Note: the PDK is modified. The flow below ran on IHP SG13G2 with a modified .lib file, in which the cells' delays, pin capacitances and power were randomly rescaled. The results are therefore not those of the original IHP SG13G2. The other PDK files (.lef, .gds, wire RC) are unchanged.

File: config.mk
export PLATFORM = ihp-sg13g2
export DESIGN_NAME = pwm_fade_ctrl
export DESIGN_NICKNAME = d
export VERILOG_FILES = /design/src/rtl/pwm_pkg.sv /design/src/rtl/pwm_tick_gen.sv /design/src/rtl/pwm_fade_ctrl.sv
export SDC_FILE = /design/constraint.sdc
export NUM_CORES = 1
export LEC_CHECK = 0
export BUFFER_PORTS_ARGS = -buffer_cell sg13g2_buf_2
export CAP_MARGIN = 20
export CORE_ASPECT_RATIO = 1.25
export CORE_MARGIN = 20
export CORE_UTILIZATION = 30
export DETAILED_ROUTE_END_ITERATION = 7
export LIB_FILES = /design/modified/sg13g2_stdcell_typ_1p20V_25C.lib
export PLACE_DENSITY = 0.46
export SYNTH_ARGS = -nofsm -noshare
export SYNTH_HDL_FRONTEND = slang
export SYNTH_SLANG_ARGS = --single-unit
File: constraint.sdc
create_clock -name clk -period 1.9 [get_ports clk]
set_input_delay 0.19 -clock clk [delete_from_list [all_inputs] [get_ports clk]]
set_output_delay 0.19 -clock clk [all_outputs]
set_load 0.02 [all_outputs]
File: src/rtl/pwm_pkg.sv
// Shared definitions for the LED PWM chain: duty width, phase encodings and a
// counter-width helper used by the prescaler and dwell counters.
package pwm_pkg;

    localparam int DUTY_W = 8;

    typedef enum logic [2:0] {
        PH_IDLE = 3'd0,
        PH_UP   = 3'd1,
        PH_TOP  = 3'd2,
        PH_DOWN = 3'd3,
        PH_BOT  = 3'd4
    } phase_e;

    // Width able to hold 0..n-1, never narrower than one bit.
    function automatic int unsigned cnt_width(input int unsigned n);
        return (n <= 1) ? 1 : $clog2(n);
    endfunction

endpackage

File: src/rtl/pwm_tick_gen.sv
// Prescaler producing a one-cycle step tick every PRESCALE running cycles.
// The tick is combinational from the count so the consumer can register it.
module pwm_tick_gen
    import pwm_pkg::*;
#(
    parameter int unsigned PRESCALE = 16
) (
    input  logic clk,
    input  logic reset,
    input  logic run,
    input  logic clear,
    output logic tick
);

    localparam int unsigned CNT_W = cnt_width(PRESCALE);
    localparam logic [CNT_W-1:0] CNT_LAST = CNT_W'(PRESCALE - 1);

    logic [CNT_W-1:0] cnt_q, cnt_d;

    assign tick = run && !clear && (cnt_q == CNT_LAST);

    // clear wins over run; run low with clear low holds the count (freeze)
    always_comb begin
        cnt_d = cnt_q;
        if (clear) begin
            cnt_d = '0;
        end else if (run) begin
            cnt_d = tick ? '0 : cnt_q + 1'b1;
        end
    end

    always_ff @(posedge clk or negedge reset) begin
        if (!reset) begin
            cnt_q <= '0;
        end else begin
            cnt_q <= cnt_d;
        end
    end

endmodule

File: src/rtl/pwm_fade_ctrl.sv
// Breathing-effect duty generator: triangular ramp MIN->MAX->MIN with optional
// dwell at both ends, driven by a prescaled step tick.
//
// state   | meaning
// IDLE    | disabled, duty held at DUTY_MIN
// UP      | duty rises by STEP per tick, saturating at DUTY_MAX
// TOP     | dwell at DUTY_MAX for DWELL ticks
// DOWN    | duty falls by STEP per tick, clamping at DUTY_MIN
// BOT     | dwell at DUTY_MIN for DWELL ticks, then period_done
module pwm_fade_ctrl
    import pwm_pkg::*;
#(
    parameter int unsigned       PRESCALE = 16,
    parameter int unsigned       STEP     = 8,
    parameter int unsigned       DWELL    = 2,
    parameter logic [DUTY_W-1:0] DUTY_MAX = 8'd255,
    parameter logic [DUTY_W-1:0] DUTY_MIN = 8'd0
) (
    input  logic              clk,
    input  logic              reset,
    input  logic              enable,
    input  logic              freeze,
    output logic [DUTY_W-1:0] duty_cycle,
    output logic              tick,
    output logic [2:0]        phase,
    output logic              period_done
);

    localparam int unsigned DWELL_W = cnt_width(DWELL + 1);
    localparam logic [DWELL_W-1:0] DWELL_LAST = DWELL_W'(DWELL);
    localparam bit SKIP_DWELL = (DWELL == 0);
    localparam logic [DUTY_W:0]   STEP_9  = (DUTY_W + 1)'(STEP);
    localparam logic signed [DUTY_W+1:0] STEP_10 = (DUTY_W + 2)'(STEP);

    phase_e              state_q, state_d;
    logic [DUTY_W-1:0]   duty_q, duty_d;
    logic [DWELL_W-1:0]  dwell_q, dwell_d;
    logic                tick_q, tick_d;
    logic                done_q, done_d;

    logic                step_tick;
    logic                pre_run;
    logic                pre_clear;
    logic [DUTY_W:0]     sum_up;
    logic signed [DUTY_W+1:0] diff_dn;
    logic [DWELL_W-1:0]  dwell_inc;

    assign pre_run   = enable && !freeze && (state_q != PH_IDLE);
    assign pre_clear = !enable || (state_q == PH_IDLE);

    pwm_tick_gen #(
        .PRESCALE (PRESCALE)
    ) u_tick_gen (
        .clk   (clk),
        .reset (reset),
        .run   (pre_run),
        .clear (pre_clear),
        .tick  (step_tick)
    );

    assign sum_up    = {1'b0, duty_q} + STEP_9;
    assign diff_dn   = $signed({2'b00, duty_q}) - STEP_10;
    assign dwell_inc = dwell_q + 1'b1;

    always_comb begin
        state_d = state_q;
        duty_d  = duty_q;
        dwell_d = dwell_q;
        tick_d  = 1'b0;
        done_d  = 1'b0;
        if (!enable) begin
            state_d = PH_IDLE;
            duty_d  = DUTY_MIN;
            dwell_d = '0;
        end else if (state_q == PH_IDLE) begin
            state_d = PH_UP;
            duty_d  = DUTY_MIN;
            dwell_d = '0;
        end else if (step_tick) begin
            tick_d = 1'b1;
            case (state_q)
                PH_UP: begin
                    if (sum_up >= {1'b0, DUTY_MAX}) begin
                        duty_d  = DUTY_MAX;
                        state_d = SKIP_DWELL ? PH_DOWN : PH_TOP;
                    end else begin
                        duty_d = sum_up[DUTY_W-1:0];
                    end
                end
                PH_TOP: begin
                    if (dwell_inc == DWELL_LAST) begin
                        dwell_d = '0;
                        state_d = PH_DOWN;
                    end else begin
                        dwell_d = dwell_inc;
                    end
                end
                PH_DOWN: begin
                    if (diff_dn <= $signed({2'b00, DUTY_MIN})) begin
                        duty_d = DUTY_MIN;
                        if (SKIP_DWELL) begin
                            state_d = PH_UP;
                            done_d  = 1'b1;
                        end else begin
                            state_d = PH_BOT;
                        end
                    end else begin
                        duty_d = diff_dn[DUTY_W-1:0];
                    end
                end
                PH_BOT: begin
                    if (dwell_inc == DWELL_LAST) begin
                        dwell_d = '0;
                        state_d = PH_UP;
                        done_d  = 1'b1;
                    end else begin
                        dwell_d = dwell_inc;
                    end
                end
                default: begin
                    state_d = PH_IDLE;
                    duty_d  = DUTY_MIN;
                    dwell_d = '0;
                end
            endcase
        end
    end

    always_ff @(posedge clk or negedge reset) begin
        if (!reset) begin
            state_q <= PH_IDLE;
            duty_q  <= DUTY_MIN;
            dwell_q <= '0;
            tick_q  <= 1'b0;
            done_q  <= 1'b0;
        end else begin
            state_q <= state_d;
            duty_q  <= duty_d;
            dwell_q <= dwell_d;
            tick_q  <= tick_d;
            done_q  <= done_d;
        end
    end

    assign duty_cycle  = duty_q;
    assign tick        = tick_q;
    assign phase       = state_q;
    assign period_done = done_q;

endmodule

File: ihp-sg13g2_excerpts/config.mk
# Some lines of ihp-sg13g2/config.mk
# A value set with ?= is a default, which the design's own settings replace.
export DONT_USE_CELLS += \
sg13g2_lgcp_1 \
sg13g2_sighold \
sg13g2_slgcp_1 \
sg13g2_dfrbp_2
export MIN_ROUTING_LAYER    ?= Metal2
export MAX_ROUTING_LAYER    ?= Metal5
File: ihp-sg13g2_excerpts/tech.lef
# Some lines of ihp-sg13g2/lef/sg13g2_tech.lef
LAYER Metal1
  TYPE ROUTING ;
  DIRECTION HORIZONTAL ;
  PITCH 0.42 ;
  WIDTH 0.16 ;
END Metal1
LAYER Metal2
  TYPE ROUTING ;
  DIRECTION VERTICAL ;
  PITCH 0.48 ;
  WIDTH 0.20 ;
END Metal2
LAYER Metal3
  TYPE ROUTING ;
  DIRECTION HORIZONTAL ;
  PITCH 0.42 ;
  WIDTH 0.20 ;
END Metal3
LAYER Metal4
  TYPE ROUTING ;
  DIRECTION VERTICAL ;
  PITCH 0.48 ;
  WIDTH 0.20 ;
END Metal4
LAYER Metal5
  TYPE ROUTING ;
  DIRECTION HORIZONTAL ;
  PITCH 0.42 ;
  WIDTH 0.20 ;
END Metal5
# Some lines of ihp-sg13g2/lef/sg13g2_stdcell.lef
SITE CoreSite
  CLASS CORE ;
  SIZE 0.48 BY 3.78 ;
END CoreSite
File: ihp-sg13g2_excerpts/setRC.tcl
# Some lines of ihp-sg13g2/setRC.tcl
# Resistance in kohm and capacitance in pF, per um of wire. Final timing uses extracted values instead.
set_layer_rc -layer Metal2 -resistance 2.53519E-03 -capacitance 1.69121E-04
set_layer_rc -layer Metal3 -resistance 1.54329E-03 -capacitance 1.82832E-04
set_layer_rc -layer Metal4 -resistance 6.31424E-04 -capacitance 1.66454E-04
set_layer_rc -layer Metal5 -resistance 6.84051E-04 -capacitance 8.57431E-05
set_wire_rc -signal -resistance 2.07259E-03 -capacitance 1.73072E-04
set_wire_rc -clock -resistance 2.48603E-03 -capacitance 1.44812E-04
File: ihp-sg13g2_excerpts/modified/cells.lib
/* Modified .lib (not the original IHP SG13G2 values) */
/* Excerpt of the modified library that the flow read. Cells: for some kinds of gate, the type with
   the most instances after synthesis of the first run. It also covers part of the worst setup path
   after layout of the first run. Delay tables are given for some arcs of that path, cut to the rows
   and columns near its slews and loads. The other tables are samples, cut to their first index
   points. Other cells, attributes and tables are omitted. */
/* /design/modified/sg13g2_stdcell_typ_1p20V_25C.lib (modified) */
library (sg13g2_stdcell_typ_1p20V_25C) {
  delay_model : table_lookup;
  capacitive_load_unit (1,pf);
  leakage_power_unit : "1pW";
  time_unit : "1ns";
  voltage_unit : "1V";
  nom_voltage : 1.2;
  power_lut_template (POWER_7x7ds1) {
    variable_1 : input_transition_time;
    variable_2 : total_output_net_capacitance;
  }
  lu_table_template (TIMING_DELAY_7x7ds1) {
    variable_1 : input_net_transition;
    variable_2 : total_output_net_capacitance;
  }
  power_lut_template (passive_POWER_7x1ds1) {
    variable_1 : input_transition_time;
  }
  cell (sg13g2_a21oi_1) {
    area : 9.072;
    cell_leakage_power : 106.464;
    pin (Y) {
      direction : "output";
      function : "!((A1*A2)+B1)";
      timing () {
        related_pin : "A2";
        timing_sense : negative_unate;
        timing_type : combinational;
        cell_rise (TIMING_DELAY_7x7ds1) {
          index_1 ("0.0966, 0.174, 0.3294");
          index_2 ("0.001, 0.0234, 0.039");
          values ( \
            "0.113049, 0.298706, 0.42177", \
            "0.136185, 0.336567, 0.460816", \
            "0.16641, 0.403318, 0.535603" \
          );
        }
      }
    }
    pin (A1) {
      direction : "input";
      capacitance : 0.00301392;
      rise_capacitance : 0.00298592;
      fall_capacitance : 0.00304192;
    }
    pin (A2) {
      direction : "input";
      capacitance : 0.00304949;
      rise_capacitance : 0.00309582;
      fall_capacitance : 0.00300316;
    }
    pin (B1) {
      direction : "input";
      capacitance : 0.00287829;
      rise_capacitance : 0.0029488;
      fall_capacitance : 0.00280779;
    }
  }
  cell (sg13g2_and2_1) {
    area : 9.072;
    cell_leakage_power : 105.96;
    pin (X) {
      direction : "output";
      function : "(A*B)";
      timing () {
        related_pin : "A";
        timing_sense : positive_unate;
        timing_type : combinational;
        cell_rise (TIMING_DELAY_7x7ds1) {
          index_1 ("0.0186, 0.0966, 0.174");
          index_2 ("0.001, 0.0234, 0.039");
          values ( \
            "0.0914905, 0.186413, 0.246723", \
            "0.135912, 0.232178, 0.292383", \
            "0.165063, 0.262469, 0.322986" \
          );
        }
      }
    }
    pin (A) {
      direction : "input";
      capacitance : 0.00211032;
      rise_capacitance : 0.00211183;
      fall_capacitance : 0.00210881;
    }
    pin (B) {
      direction : "input";
      capacitance : 0.00210498;
      rise_capacitance : 0.00214928;
      fall_capacitance : 0.00206067;
    }
  }
  cell (sg13g2_buf_1) {
    area : 7.2576;
    cell_leakage_power : 63.9839;
    pin (X) {
      direction : "output";
      function : "A";
      timing () {
        related_pin : "A";
        timing_sense : positive_unate;
        timing_type : combinational;
        cell_fall (TIMING_DELAY_7x7ds1) {
          index_1 ("0.0966, 0.174");
          index_2 ("0.0234, 0.039");
          values ( \
            "0.233103, 0.290419", \
            "0.268081, 0.325576" \
          );
        }
      }
    }
    pin (A) {
      direction : "input";
      capacitance : 0.00169754;
      rise_capacitance : 0.00171955;
      fall_capacitance : 0.00167554;
    }
  }
  cell (sg13g2_dfrbpq_1) {
    area : 48.9888;
    cell_leakage_power : 546.252;
    pin (Q) {
      direction : "output";
      function : "IQ";
      timing () {
        related_pin : "CLK";
        timing_sense : non_unate;
        timing_type : rising_edge;
        cell_rise (TIMING_DELAY_7x7ds1) {
          index_1 ("0.0186, 0.0966, 0.174");
          index_2 ("0.001, 0.0234");
          values ( \
            "0.259478, 0.367783", \
            "0.321846, 0.431105", \
            "0.364456, 0.473515" \
          );
        }
      }
    }
    pin (CLK) {
      direction : "input";
      capacitance : 0.00254811;
      rise_capacitance : 0.0027318;
      fall_capacitance : 0.00233379;
      internal_power () {
        rise_power (passive_POWER_7x1ds1) {
          index_1 ("0.0186, 0.0966");
          values ( \
            "0.0108259, 0.0104473" \
          );
        }
      }
    }
    pin (D) {
      direction : "input";
      capacitance : 0.00130605;
      rise_capacitance : 0.00129677;
      fall_capacitance : 0.00131534;
    }
    pin (RESET_B) {
      direction : "input";
      capacitance : 0.00467973;
      rise_capacitance : 0.00468886;
      fall_capacitance : 0.00467211;
    }
    ff (IQ,IQN) {
      clear : "RESET_B'";
      clocked_on : "CLK";
      next_state : "D";
    }
  }
  cell (sg13g2_inv_1) {
    area : 5.4432;
    cell_leakage_power : 52.2927;
    pin (Y) {
      direction : "output";
      function : "!(A)";
      timing () {
        related_pin : "A";
        timing_sense : negative_unate;
        timing_type : combinational;
        cell_rise (TIMING_DELAY_7x7ds1) {
          index_1 ("0.0186, 0.0966, 0.174");
          index_2 ("0.001, 0.0234, 0.039");
          values ( \
            "0.0224155, 0.0925376, 0.139669", \
            "0.0434184, 0.138843, 0.187853", \
            "0.0539106, 0.175523, 0.230248" \
          );
        }
      }
    }
    pin (A) {
      direction : "input";
      capacitance : 0.00229396;
      rise_capacitance : 0.00233536;
      fall_capacitance : 0.00225257;
    }
  }
  cell (sg13g2_mux2_1) {
    area : 18.144;
    cell_leakage_power : 199.535;
    pin (X) {
      direction : "output";
      function : "(!S*A0)+(S*A1)";
      timing () {
        related_pin : "A0";
        timing_sense : positive_unate;
        timing_type : combinational;
        cell_rise (TIMING_DELAY_7x7ds1) {
          index_1 ("0.0186, 0.0966, 0.174");
          index_2 ("0.001, 0.0234");
          values ( \
            "0.0847611, 0.160528", \
            "0.122863, 0.198986", \
            "0.14879, 0.225872" \
          );
        }
      }
    }
    pin (A0) {
      direction : "input";
      capacitance : 0.00219663;
      rise_capacitance : 0.00223018;
      fall_capacitance : 0.00216308;
    }
    pin (A1) {
      direction : "input";
      capacitance : 0.00227884;
      rise_capacitance : 0.00231225;
      fall_capacitance : 0.00224543;
    }
    pin (S) {
      direction : "input";
      capacitance : 0.00398974;
      rise_capacitance : 0.00402631;
      fall_capacitance : 0.00395318;
    }
  }
  cell (sg13g2_nand2_1) {
    area : 7.2576;
    cell_leakage_power : 54.4346;
    pin (Y) {
      direction : "output";
      function : "!(A*B)";
    }
    pin (A) {
      direction : "input";
      capacitance : 0.0031168;
      rise_capacitance : 0.00316185;
      fall_capacitance : 0.00307176;
    }
    pin (B) {
      direction : "input";
      capacitance : 0.00321637;
      rise_capacitance : 0.00334371;
      fall_capacitance : 0.00308902;
    }
  }
  cell (sg13g2_nand4_1) {
    area : 10.8864;
    pin (Y) {
      direction : "output";
      function : "!(A*B*C*D)";
      timing () {
        related_pin : "D";
        timing_sense : negative_unate;
        timing_type : combinational;
        cell_fall (TIMING_DELAY_7x7ds1) {
          index_1 ("0.0966, 0.174");
          index_2 ("0.001, 0.0234");
          values ( \
            "0.145784, 0.38858", \
            "0.16951, 0.420004" \
          );
        }
      }
    }
    pin (A) {
      direction : "input";
      capacitance : 0.00310071;
      rise_capacitance : 0.00313467;
      fall_capacitance : 0.00306675;
    }
    pin (B) {
      direction : "input";
      capacitance : 0.00325117;
      rise_capacitance : 0.00335554;
      fall_capacitance : 0.00314679;
    }
    pin (C) {
      direction : "input";
      capacitance : 0.0032714;
      rise_capacitance : 0.00338949;
      fall_capacitance : 0.0031533;
    }
    pin (D) {
      direction : "input";
      capacitance : 0.00323929;
      rise_capacitance : 0.00337097;
      fall_capacitance : 0.00310761;
    }
  }
  cell (sg13g2_nor2_1) {
    area : 7.2576;
    cell_leakage_power : 47.2664;
    pin (Y) {
      direction : "output";
      function : "!(A+B)";
      internal_power () {
        related_pin : "B";
        rise_power (POWER_7x7ds1) {
          index_1 ("0.0186, 0.0966, 0.174");
          index_2 ("0.001, 0.0234");
          values ( \
            "0.00244761, 0.00290542", \
            "0.00235621, 0.00262787", \
            "0.00252505, 0.00260363" \
          );
        }
      }
    }
    pin (A) {
      direction : "input";
      capacitance : 0.00285824;
      rise_capacitance : 0.00283145;
      fall_capacitance : 0.00288503;
    }
    pin (B) {
      direction : "input";
      capacitance : 0.00274392;
      rise_capacitance : 0.0028132;
      fall_capacitance : 0.00267462;
    }
  }
  cell (sg13g2_nor2b_2) {
    area : 12.7008;
    pin (Y) {
      direction : "output";
      function : "!(A+!B_N)";
      timing () {
        related_pin : "B_N";
        timing_sense : positive_unate;
        timing_type : combinational;
        cell_rise (TIMING_DELAY_7x7ds1) {
          index_1 ("0.0186, 0.0966, 0.174");
          index_2 ("0.001, 0.0468, 0.078");
          values ( \
            "0.0958399, 0.261058, 0.370612", \
            "0.142232, 0.307595, 0.417496", \
            "0.173033, 0.339363, 0.449221" \
          );
        }
      }
    }
    pin (A) {
      direction : "input";
      capacitance : 0.00533135;
      rise_capacitance : 0.0054783;
      fall_capacitance : 0.00518441;
    }
    pin (B_N) {
      direction : "input";
      capacitance : 0.00251964;
      rise_capacitance : 0.00256152;
      fall_capacitance : 0.00247776;
    }
  }
  cell (sg13g2_o21ai_1) {
    area : 9.072;
    cell_leakage_power : 92.4472;
    pin (Y) {
      direction : "output";
      function : "!((A1+A2)*B1)";
      timing () {
        related_pin : "A2";
        timing_sense : negative_unate;
        timing_type : combinational;
        cell_fall (TIMING_DELAY_7x7ds1) {
          index_1 ("0.174, 0.3294");
          index_2 ("0.001, 0.0234, 0.039");
          values ( \
            "0.123445, 0.324149, 0.43583", \
            "0.148095, 0.400503, 0.52563" \
          );
        }
      }
      internal_power () {
        related_pin : "B1";
        rise_power (POWER_7x7ds1) {
          index_1 ("0.0186, 0.0966, 0.174");
          index_2 ("0.001, 0.0234, 0.039");
          values ( \
            "0.00132913, 0.00173218, 0.0017262", \
            "0.00120876, 0.00154695, 0.00157753", \
            "0.00132513, 0.00143342, 0.00154043" \
          );
        }
      }
    }
    pin (A1) {
      direction : "input";
      capacitance : 0.00364127;
      rise_capacitance : 0.00374131;
      fall_capacitance : 0.00354123;
    }
    pin (A2) {
      direction : "input";
      capacitance : 0.00360785;
      rise_capacitance : 0.00380974;
      fall_capacitance : 0.00340595;
    }
    pin (B1) {
      direction : "input";
      capacitance : 0.0034664;
      rise_capacitance : 0.00356359;
      fall_capacitance : 0.00336921;
    }
  }
  cell (sg13g2_or2_1) {
    area : 9.072;
    cell_leakage_power : 94.2139;
    pin (X) {
      direction : "output";
      function : "(A+B)";
      timing () {
        related_pin : "A";
        timing_sense : positive_unate;
        timing_type : combinational;
        cell_rise (TIMING_DELAY_7x7ds1) {
          index_1 ("0.0186, 0.0966");
          index_2 ("0.001, 0.0234, 0.039");
          values ( \
            "0.0721494, 0.156596, 0.212191", \
            "0.119719, 0.204836, 0.260498" \
          );
        }
      }
    }
    pin (A) {
      direction : "input";
      capacitance : 0.00212313;
      rise_capacitance : 0.002115;
      fall_capacitance : 0.00213124;
    }
    pin (B) {
      direction : "input";
      capacitance : 0.00197552;
      rise_capacitance : 0.00202011;
      fall_capacitance : 0.00193093;
    }
  }
  cell (sg13g2_xor2_1) {
    area : 14.5152;
    cell_leakage_power : 188.513;
    pin (X) {
      direction : "output";
      function : "(A^B)";
      timing () {
        related_pin : "A";
        timing_sense : non_unate;
        timing_type : combinational;
        cell_rise (TIMING_DELAY_7x7ds1) {
          index_1 ("0.0186, 0.0966, 0.174");
          index_2 ("0.001, 0.0234, 0.039");
          values ( \
            "0.0775186, 0.25168, 0.370964", \
            "0.115288, 0.295372, 0.415044", \
            "0.138402, 0.332152, 0.452825" \
          );
        }
      }
    }
    pin (A) {
      direction : "input";
      capacitance : 0.00419405;
      rise_capacitance : 0.00424396;
      fall_capacitance : 0.00414412;
    }
    pin (B) {
      direction : "input";
      capacitance : 0.003749;
      rise_capacitance : 0.00380824;
      fall_capacitance : 0.00368975;
    }
  }
}
(results with the modified .lib)
[The excerpt's cells in the synthesized netlist of the first run]
Instances and area
  nor2_1: count 19, total area 137.9 um^2
  dfrbpq_1: count 17, total area 832.8 um^2
  o21ai_1: count 16, total area 145.2 um^2
  nand2_1: count 11, total area 79.8 um^2
  a21oi_1: count 9, total area 81.6 um^2
  buf_1: count 7, total area 50.8 um^2
  nand4_1: count 6, total area 65.3 um^2
  inv_1: count 6, total area 32.7 um^2
  and2_1: count 3, total area 27.2 um^2
  mux2_1: count 2, total area 36.3 um^2
  xor2_1: count 2, total area 29.0 um^2
  or2_1: count 2, total area 18.1 um^2
  nor2b_2: count 1, total area 12.7 um^2
  other types (19): count 51, total area 595.0 um^2
  total: count 152, total area 2144.5 um^2

[Cell delays on the worst setup path of the routed design of the first run]
Loads are pin plus wire capacitance. Wire resistance can move a delay away from a plain table lookup.
Start of the path
  path kind: flip-flop to flip-flop
  clock arrival at the launching flip-flop: 0.3170 ns
Arc by arc
  dfrbpq_1: pins CLK to Q, transitions rise to rise, wire delay to the input 0.0000 ns, slew at the input 0.0634 ns, fanout 2, output load 0.0076 pF, arc delay 0.3271 ns, arrival at the output 0.6441 ns
  nor2b_2: pins B_N to Y, transitions rise to rise, wire delay to the input 0.0001 ns, slew at the input 0.0677 ns, fanout 6, output load 0.0271 pF, arc delay 0.2190 ns, arrival at the output 0.8631 ns
  nand4_1: pins D to Y, transitions rise to fall, wire delay to the input 0.0004 ns, slew at the input 0.1558 ns, fanout 1, output load 0.0028 pF, arc delay 0.1841 ns, arrival at the output 1.0477 ns
  buf_1: pins A to X, transitions fall to fall, wire delay to the input 0.0000 ns, slew at the input 0.1175 ns, fanout 7, output load 0.0313 pF, arc delay 0.2712 ns, arrival at the output 1.3190 ns
  nor4_1: pins D to Y, transitions fall to rise, wire delay to the input 0.0008 ns, slew at the input 0.1692 ns, fanout 1, output load 0.0065 pF, arc delay 0.2218 ns, arrival at the output 1.5415 ns
  o21ai_1: pins A2 to Y, transitions rise to fall, wire delay to the input 0.0001 ns, slew at the input 0.2196 ns, fanout 1, output load 0.0040 pF, arc delay 0.1595 ns, arrival at the output 1.7011 ns
  a21oi_1: pins A2 to Y, transitions fall to rise, wire delay to the input 0.0000 ns, slew at the input 0.0982 ns, fanout 1, output load 0.0064 pF, arc delay 0.1585 ns, arrival at the output 1.8596 ns
End of the path
  arrival time: 1.8597 ns
  data required time: 1.9910 ns
  slack: 0.1312 ns

(results with the modified .lib)
==> impl_metrics.json, run 1 <==
{
  "status": "completed",
  "viasPerCell": 6.23,
  "period_needed_ns": 1.77,
  "yosysUniqueCellTypes": 32,
  "dr.pass1.iters": 4,
  "htreeDepth": 2,
  "cts_made_buffers": 5,
  "p_leak_nw": 300,
  "fin_nets": 186,
  "wl_metal4_um": 100,
  "rr_endpoint": "dwell_q[0]",
  "synth-main-ff-cell": "dfrbpq_1",
  "dieArea_mm2": 0.0156,
  "antenna_found_initial": 0,
  "clkTransAtPathRegs_ns": 0.06,
  "grt_pass1_vias": 1123,
  "yosys_register_bits": 17,
  "initial_core_util_pct": 31.4,
  "synth.cell_area_mm2": 0.00214,
  "powerDensity_mw_per_mm2": 414,
  "critPathRequiredTime_ns": 1.99,
  "vias": 1140,
  "relSlewSlack_pct": 83.1,
  "die_w_um": 116,
  "synth_top_area_cell": "dfrbpq_1",
  "clock.fmax_mhz": 565,
  "worstPathMaxFanout": 7,
  "finalSetupViolCount": 0,
  "io_pins": 17,
  "wl_metal2_um": 2420,
  "cp-startpoint": "u_tick_gen.cnt_q[0]",
  "metal3_length_um": 1880,
  "end_kind": "flop",
  "crit_arrival_ns": 1.86,
  "skew_ns": 0.00433,
  "r2r_cells": 6,
  "start_kind": "flop",
  "peakVddDrop_v": 0.00500,
  "syn-instance-count": 152,
  "cts.hold.buffers_added": 0,
  "total_power_mw": 0.991,
  "reg2reg_from": "u_tick_gen.cnt_q[0]",
  "die_h_um": 135,
  "drc": 0,
  "coreArea_mm2": 0.00684,
  "ff2ff_setup_slack_ns": 0.13,
  "clkLatencyLatePin_ns": 0.32,
  "crit_type": "reg2reg",
  "tritoncts": "done",
  "grt_pass1_wl_um": 6960,
  "synth.top_cell.area_share_pct": 38.8,
  "grt_max_degree": 9,
  "hold_violations": 0,
  "fin_util_pct": 35.0,
  "wire_per_inst_um": 24.1,
  "max-cap-violations": 0,
  "drive_gt1_share_pct": 18.0,
  "cts.sinks": 17,
  "dpl.hpwl_um": 3430,
  "place_congestion": 0.494,
  "grtUsageTotal_pct": 4.04,
  "worst_pin_slew_ns": 0.423,
  "clockBufferDepth": 2,
  "wirelength_um": 4400,
  "fin_crit_sh_pct": 93.1,
  "ys_seq_area_share_pct": 38.8,
  "ys_warn_count": 1,
  "drv_fanout": 0,
  "hp-class": "in2reg",
  "antennaDiodeCount": 0,
  "postRouteAntennaNets": 0,
  "endpoint": "dwell_q[0]",
  "area_growth_pct": 11.7,
  "taps": 0,
  "synth_area_leaders": "dfrbpq_1 (39%), o21ai_1 (6.8%), nor2_1 (6.4%), a21oi_1 (3.8%), nand3_1 (3.8%)",
  "syn_nets": 156,
  "port_buffers": 16,
  "dr.first_iter.drc_count": 71,
  "ctsRootBufferMaster": "buf_4",
  "grt_overflow": 0,
  "synth_area_per_cell_um2": 14.1,
  "final-max-slew-violation-count": 0,
  "num_rows": 24
}
-- area by class of cell --
| type | count | area (um^2) |
|---|---|---|
| clock buffers | 8 | 116 |
| fillers | 480 | 4440 |
| inverters | 6 | 32.7 |
| multi-input cells | 113 | 1090 |
| flip-flops and latches | 17 | 835 |
| repair buffers | 39 | 318 |
-- repair_timing --
action                                  in CTS  in global routing
resized for setup                            0                  3
endpoints found under the setup margin       0                  6
setup buffers                                0                  2
-- flip-flops by register name (all words and copies together) (netlist names) --
| register | cells |
|---|---|
| phase | 3 |
| tick | 1 |
| dwell_q | 2 |
| duty_cycle | 6 |
| period_done | 1 |
| u_tick_gen.cnt_q | 4 |
-- cell usage after synthesis (3+ instances only) --
master and number:
nor3_1 5, buf_8 3, inv_1 6, nor4_1 5
nand3_1 9, and2_1 3, a21o_1 4, nand2_1 11
nor2_1 19, a21oi_1 9, buf_1 7, nand2b_1 5
nand4_1 6, o21ai_1 16, nor2b_1 3, dfrbpq_1 17
buf_2 4
-- stage by stage --
stage	setup WS [ns]	std cells	hold slack (ns)	TNS, ns	area (um^2)
global placement	0.0987	173	0.449	0	2260
floorplan	0.0859	152	0.351	0	2140
CTS	0.0577	181	0.180	0	2380
global route	-0.00341	183	0.179	-0.00341	2400
finish	0.131	183	0.193	0	2400
detailed placement	0.0884	173	0.447	0	2260
-- logic make-up after synthesis --
group	after synthesis	synth area share, %
multiplexers	2	1.69
AND/OR/NAND/NOR	74	31.2
AO/OA/AOI/OAI	34	16.0
flip-flops	17	38.8
XOR/XNOR	3	2.03
buffers and inverters	22	10.2
-- metal layers --
| layer | track usage [%] | vias up | part of all wire [%] |
|---|---|---|---|
| Metal5 | 0 | - | 0 |
| Metal4 | 0 | 0 | 2.3 |
| Metal3 | 6.08 | 20 | 43 |
| Metal2 | 10.8 | 520 | 55 |
| Metal1 | - | 600 | - |
-- where the power goes --
group	total [mW]	internal [mW]	switching, mW
logic	0.238	0.0968	0.141
clock network	0.230	0.145	0.0856
registers	0.523	0.503	0.0206
-- critical path, cell delays in order (launching register included) --
cell      delay, ns
dfrbpq_1       0.33
nor2b_2        0.22
nand4_1        0.18
buf_1          0.27
nor4_1         0.22
o21ai_1        0.16
a21oi_1        0.16
-- worst min path at each step --
stage | from | endpoint | slack [ns] | depth (start not counted)
detailed placement | dwell_q[1] | dwell_q[1] | 0.45 | 2
global placement | dwell_q[1] | dwell_q[1] | 0.45 | 2
global route | freeze | u_tick_gen.cnt_q[0] | 0.18 | 3
CTS | freeze | u_tick_gen.cnt_q[0] | 0.18 | 3
finish | freeze | u_tick_gen.cnt_q[0] | 0.19 | 3
floorplan | reset | duty_cycle[1] | 0.35 | 0
-- cell usage in the layout, fill, tap and decap left out --
| master | instances |
|---|---|
| buf_1 | 20 |
| or2_1 | 2 |
| nor4_1 | 5 |
| a21o_1 | 4 |
| nor4_2 | 1 |
| inv_1 | 6 |
| xnor2_1 | 1 |
| and2_1 | 3 |
| nand4_1 | 6 |
| xor2_1 | 2 |
| a21oi_2 | 1 |
| or3_1 | 1 |
| nand3b_1 | 1 |
| mux2_1 | 2 |
| and4_2 | 1 |
| nor2b_1 | 3 |
| dfrbpq_1 | 16 |
| and3_1 | 1 |
| nand2_1 | 11 |
| nor3_1 | 5 |
| nand2b_1 | 5 |
| buf_4 | 8 |
| nand3_1 | 9 |
| nor2b_2 | 1 |
| a21o_2 | 1 |
| a21oi_1 | 9 |
| buf_2 | 19 |
| dfrbpq_2 | 1 |
| a22oi_1 | 2 |
| a221oi_1 | 1 |
| nor2_1 | 19 |
| o21ai_1 | 16 |
No activity file was read; power rests on OpenSTA's default activity.
==> inputs of run 2 (changes only) <==
Settings changed: SYNTH_HIERARCHICAL set to 1.
(results with the modified .lib)
==> run 2 against run 1 <==
The flow now finishes with violations (setup timing); non-clock buffer count grew 8; clock skew grew 0.0073 ns; area after synthesis down 1.3%; setup slack worse by 0.14 ns; critical path type unchanged; synthesized cell count decreased by 2.6%; combinational power down 44%; cell count grew 4.4%; die area is 0.86% lower; clock power about the same.
==> impl_metrics.json, run 2 <==
{
  "grt_pass1_vias": 1133,
  "path_common_cell": "nor3_2",
  "dieArea_mm2": 0.0154,
  "pwr-share-comb_pct": 15.6,
  "synth.top_cell.area_share_pct": 39.3,
  "p_int_mw": 0.684,
  "max-cap-violations": 0,
  "dr.first_iter.drc_count": 88,
  "layout.cells.non_filler": 191,
  "grtUsageTotal_pct": 4.24,
  "fin_area_mm2": 0.00254,
  "dpl.hpwl_um": 3470,
  "cp_slowest_stage_delay_ns": 0.34,
  "r2r_cells": 10,
  "vias": 1171,
  "seq_power_share_pct": 57.7,
  "cp.depth": 10,
  "dp_cells": 175,
  "cp-startpoint": "phase[1]",
  "critPathTopFamily": "simple AND/OR/NAND/NOR gates",
  "dr.pass1.iters": 4,
  "grt_max_degree": 9,
  "synth_area_leaders": "dfrbpq_1 (39%), a21oi_1 (7.3%), nor2_1 (6.5%), o21ai_1 (5.6%), nand2_1 (4.8%)",
  "cpMaxStageDelayCell": "dfrbpq_2",
  "tritoncts": "done",
  "grt_overflow": 0,
  "critPathRequiredTime_ns": 2.02,
  "wl_metal2_um": 2390,
  "place_congestion": 0.494,
  "wirelength_um": 4440,
  "worst_pin_slew_ns": 0.335,
  "num_rows": 24,
  "metal3_length_um": 2000,
  "antennaDiodeCount": 0,
  "cts.hold.buffers_added": 0,
  "period_needed_ns": 1.91,
  "skew_ns": 0.0117,
  "cts_made_buffers": 5,
  "syn-instance-count": 148,
  "cts.sinks": 17,
  "layout_commonest_cell": "buf_1",
  "grt_pass1_wl_um": 6920,
  "synth-main-ff-cell": "dfrbpq_1",
  "viasPerCell": 6.13,
  "drive_gt1_share_pct": 27.2,
  "drc": 0,
  "setup_tns_ns": -0.00566,
  "ff2ff_setup_slack_ns": -0.005,
  "synth_common_cells": "nor2_1 (19), a21oi_1 (17), dfrbpq_1 (17)",
  "io_pins": 17,
  "largest_register_ffs": 6,
  "wire_per_inst_um": 23.2,
  "syn_nets": 152,
  "die_h_um": 134,
  "initial_core_util_pct": 31.2,
  "htreeDepth": 2,
  "p_sw_share_pct": 20.4,
  "drv_fanout": 0,
  "synth_top_area_cell": "dfrbpq_1",
  "endpoint": "duty_cycle[1]",
  "reg2reg_from": "phase[1]",
  "status": "finished, violations left",
  "start_kind": "flop",
  "synth_area_per_cell_um2": 14.3,
  "ys_seq_area_share_pct": 39.3,
  "die_w_um": 115,
  "setup_slack_ns": -0.00522,
  "yosysUniqueCellTypes": 29,
  "powerDensity_mw_per_mm2": 338,
  "worstPathMaxFanout": 7,
  "synth_most_common_cell": "nor2_1",
  "fin_crit_sh_pct": 100,
  "hold_violations": 0,
  "synth.cell_area_mm2": 0.00212,
  "clkTransAtPathRegs_ns": 0.07,
  "postRouteAntennaNets": 0,
  "end_kind": "flop",
  "violations": "setup timing",
  "ys_warn_count": 4,
  "final_cell_mix": "buf_1 (25), buf_2 (20), a21oi_1 (14), dfrbpq_1 (14)",
  "fin_nets": 194,
  "finalSetupViolCount": 2,
  "place_area_mm2": 0.00231,
  "crit_arrival_ns": 2.03,
  "rr_endpoint": "duty_cycle[1]",
  "area_growth_pct": 20.1,
  "p_sw_mw": 0.176,
  "peakVddDrop_v": 0.00194,
  "rsz0062_at_grt": "true",
  "coreArea_mm2": 0.00679,
  "yosys_register_bits": 17,
  "antenna_found_initial": 0,
  "clkLatencyLatePin_ns": 0.32,
  "taps": 0,
  "ctsRootBufferMaster": "buf_4",
  "hp-class": "in2async",
  "clockBufferDepth": 2,
  "worstPathCellList": "nor3_2 > nand2b_1 > nor2_2 > nand3_1 > nor3_2 > buf_2 > a21oi_2 > nor3_2 > a21oi_1 > nor2b_1",
  "clock.fmax_mhz": 525,
  "p_clk_share_pct": 26.7,
  "relSlewSlack_pct": 86.6,
  "p_leak_nw": 287,
  "port_buffers": 16,
  "path_buf_inv": 1,
  "crit_type": "reg2reg",
  "wl_metal4_um": 45,
  "final-max-slew-violation-count": 0
}
## run 2: cell count changes after synthesis, sizes merged, moves of 4 or more
cell   change
a21oi      +7
buf        -4
nor3       +6
nand3      -5
a21o       -4
## run 2: worst min-delay path by stage
stage | start | end | cells after the start
floorplan | reset | duty_cycle[1] | 0
global placement | dwell_q[1] | dwell_q[1] | 2
detailed placement | dwell_q[1] | dwell_q[1] | 2
CTS | freeze | u_tick_gen/cnt_q[0] | 5
global route | reset | duty_cycle[1] | 1
finish | reset | duty_cycle[1] | 1
## run 2: what timing repair did
item / CTS / global route
pin swaps: 3 / 9
endpoints found under the setup margin: 5 / 14
resized for setup: 2 / 11
setup buffers: 9 / 1
## run 2: power groups by stage
stage	Combinational, mW	Clock, mW	Sequential [mW]
2_1_floorplan	0.0940	0	0.505
4_1_cts	0.128	0.234	0.494
3_5_place_dp	0.126	0	0.504
6_report	0.134	0.230	0.496
5_1_grt	0.147	0.250	0.496
3_3_place_gp	0.127	0	0.503
## run 2: layer usage
layer	part of all wire, %	up-vias	track usage (%)
Metal5	0	-	0
Metal4	1.0	0	0
Metal3	45	13	6.74
Metal2	54	543	10.6
Metal1	-	615	-
## run 2: kinds of logic after synthesis
kind of cell	Yosys count	share of synthesized area, %
buf+inv	19	11.0
mux	1	0.857
simple gates	69	28.7
flops	17	39.3
compound gates	37	16.7
xor+xnor	5	3.43
## run 2: cell type report
type                       instances  area (um^2)
clock buffer                       8          116
timing repair buffer              47          401
inverter                           7         43.5
sequential                        17          838
multi-input combinational        112         1140
fill                             468         4250
## run 2: stage by stage
stage | hold slack, ns | utilization, % | setup slack (ns) | power, mW
after floorplan | 0.351 | - | -0.332 | 0.599
after global placement | 0.417 | 34.0 | 0.0497 | 0.630
after detailed placement | 0.421 | 34.0 | -0.0269 | 0.630
after CTS | 0.327 | 36.8 | -0.0446 | 0.856
after global routing | 0.350 | 37.4 | -0.186 | 0.893
final | 0.343 | 37.4 | -0.00522 | 0.859
## run 2: worst reg2reg max path: stages, from the launching register on
cell and delay, ns:
dfrbpq_2 0.34, nor3_2 0.06, nand2b_1 0.14, nor2_2 0.09, nand3_1 0.14, nor3_2 0.27, buf_2 0.26, a21oi_2 0.11
nor3_2 0.11, a21oi_1 0.11, nor2b_1 0.08
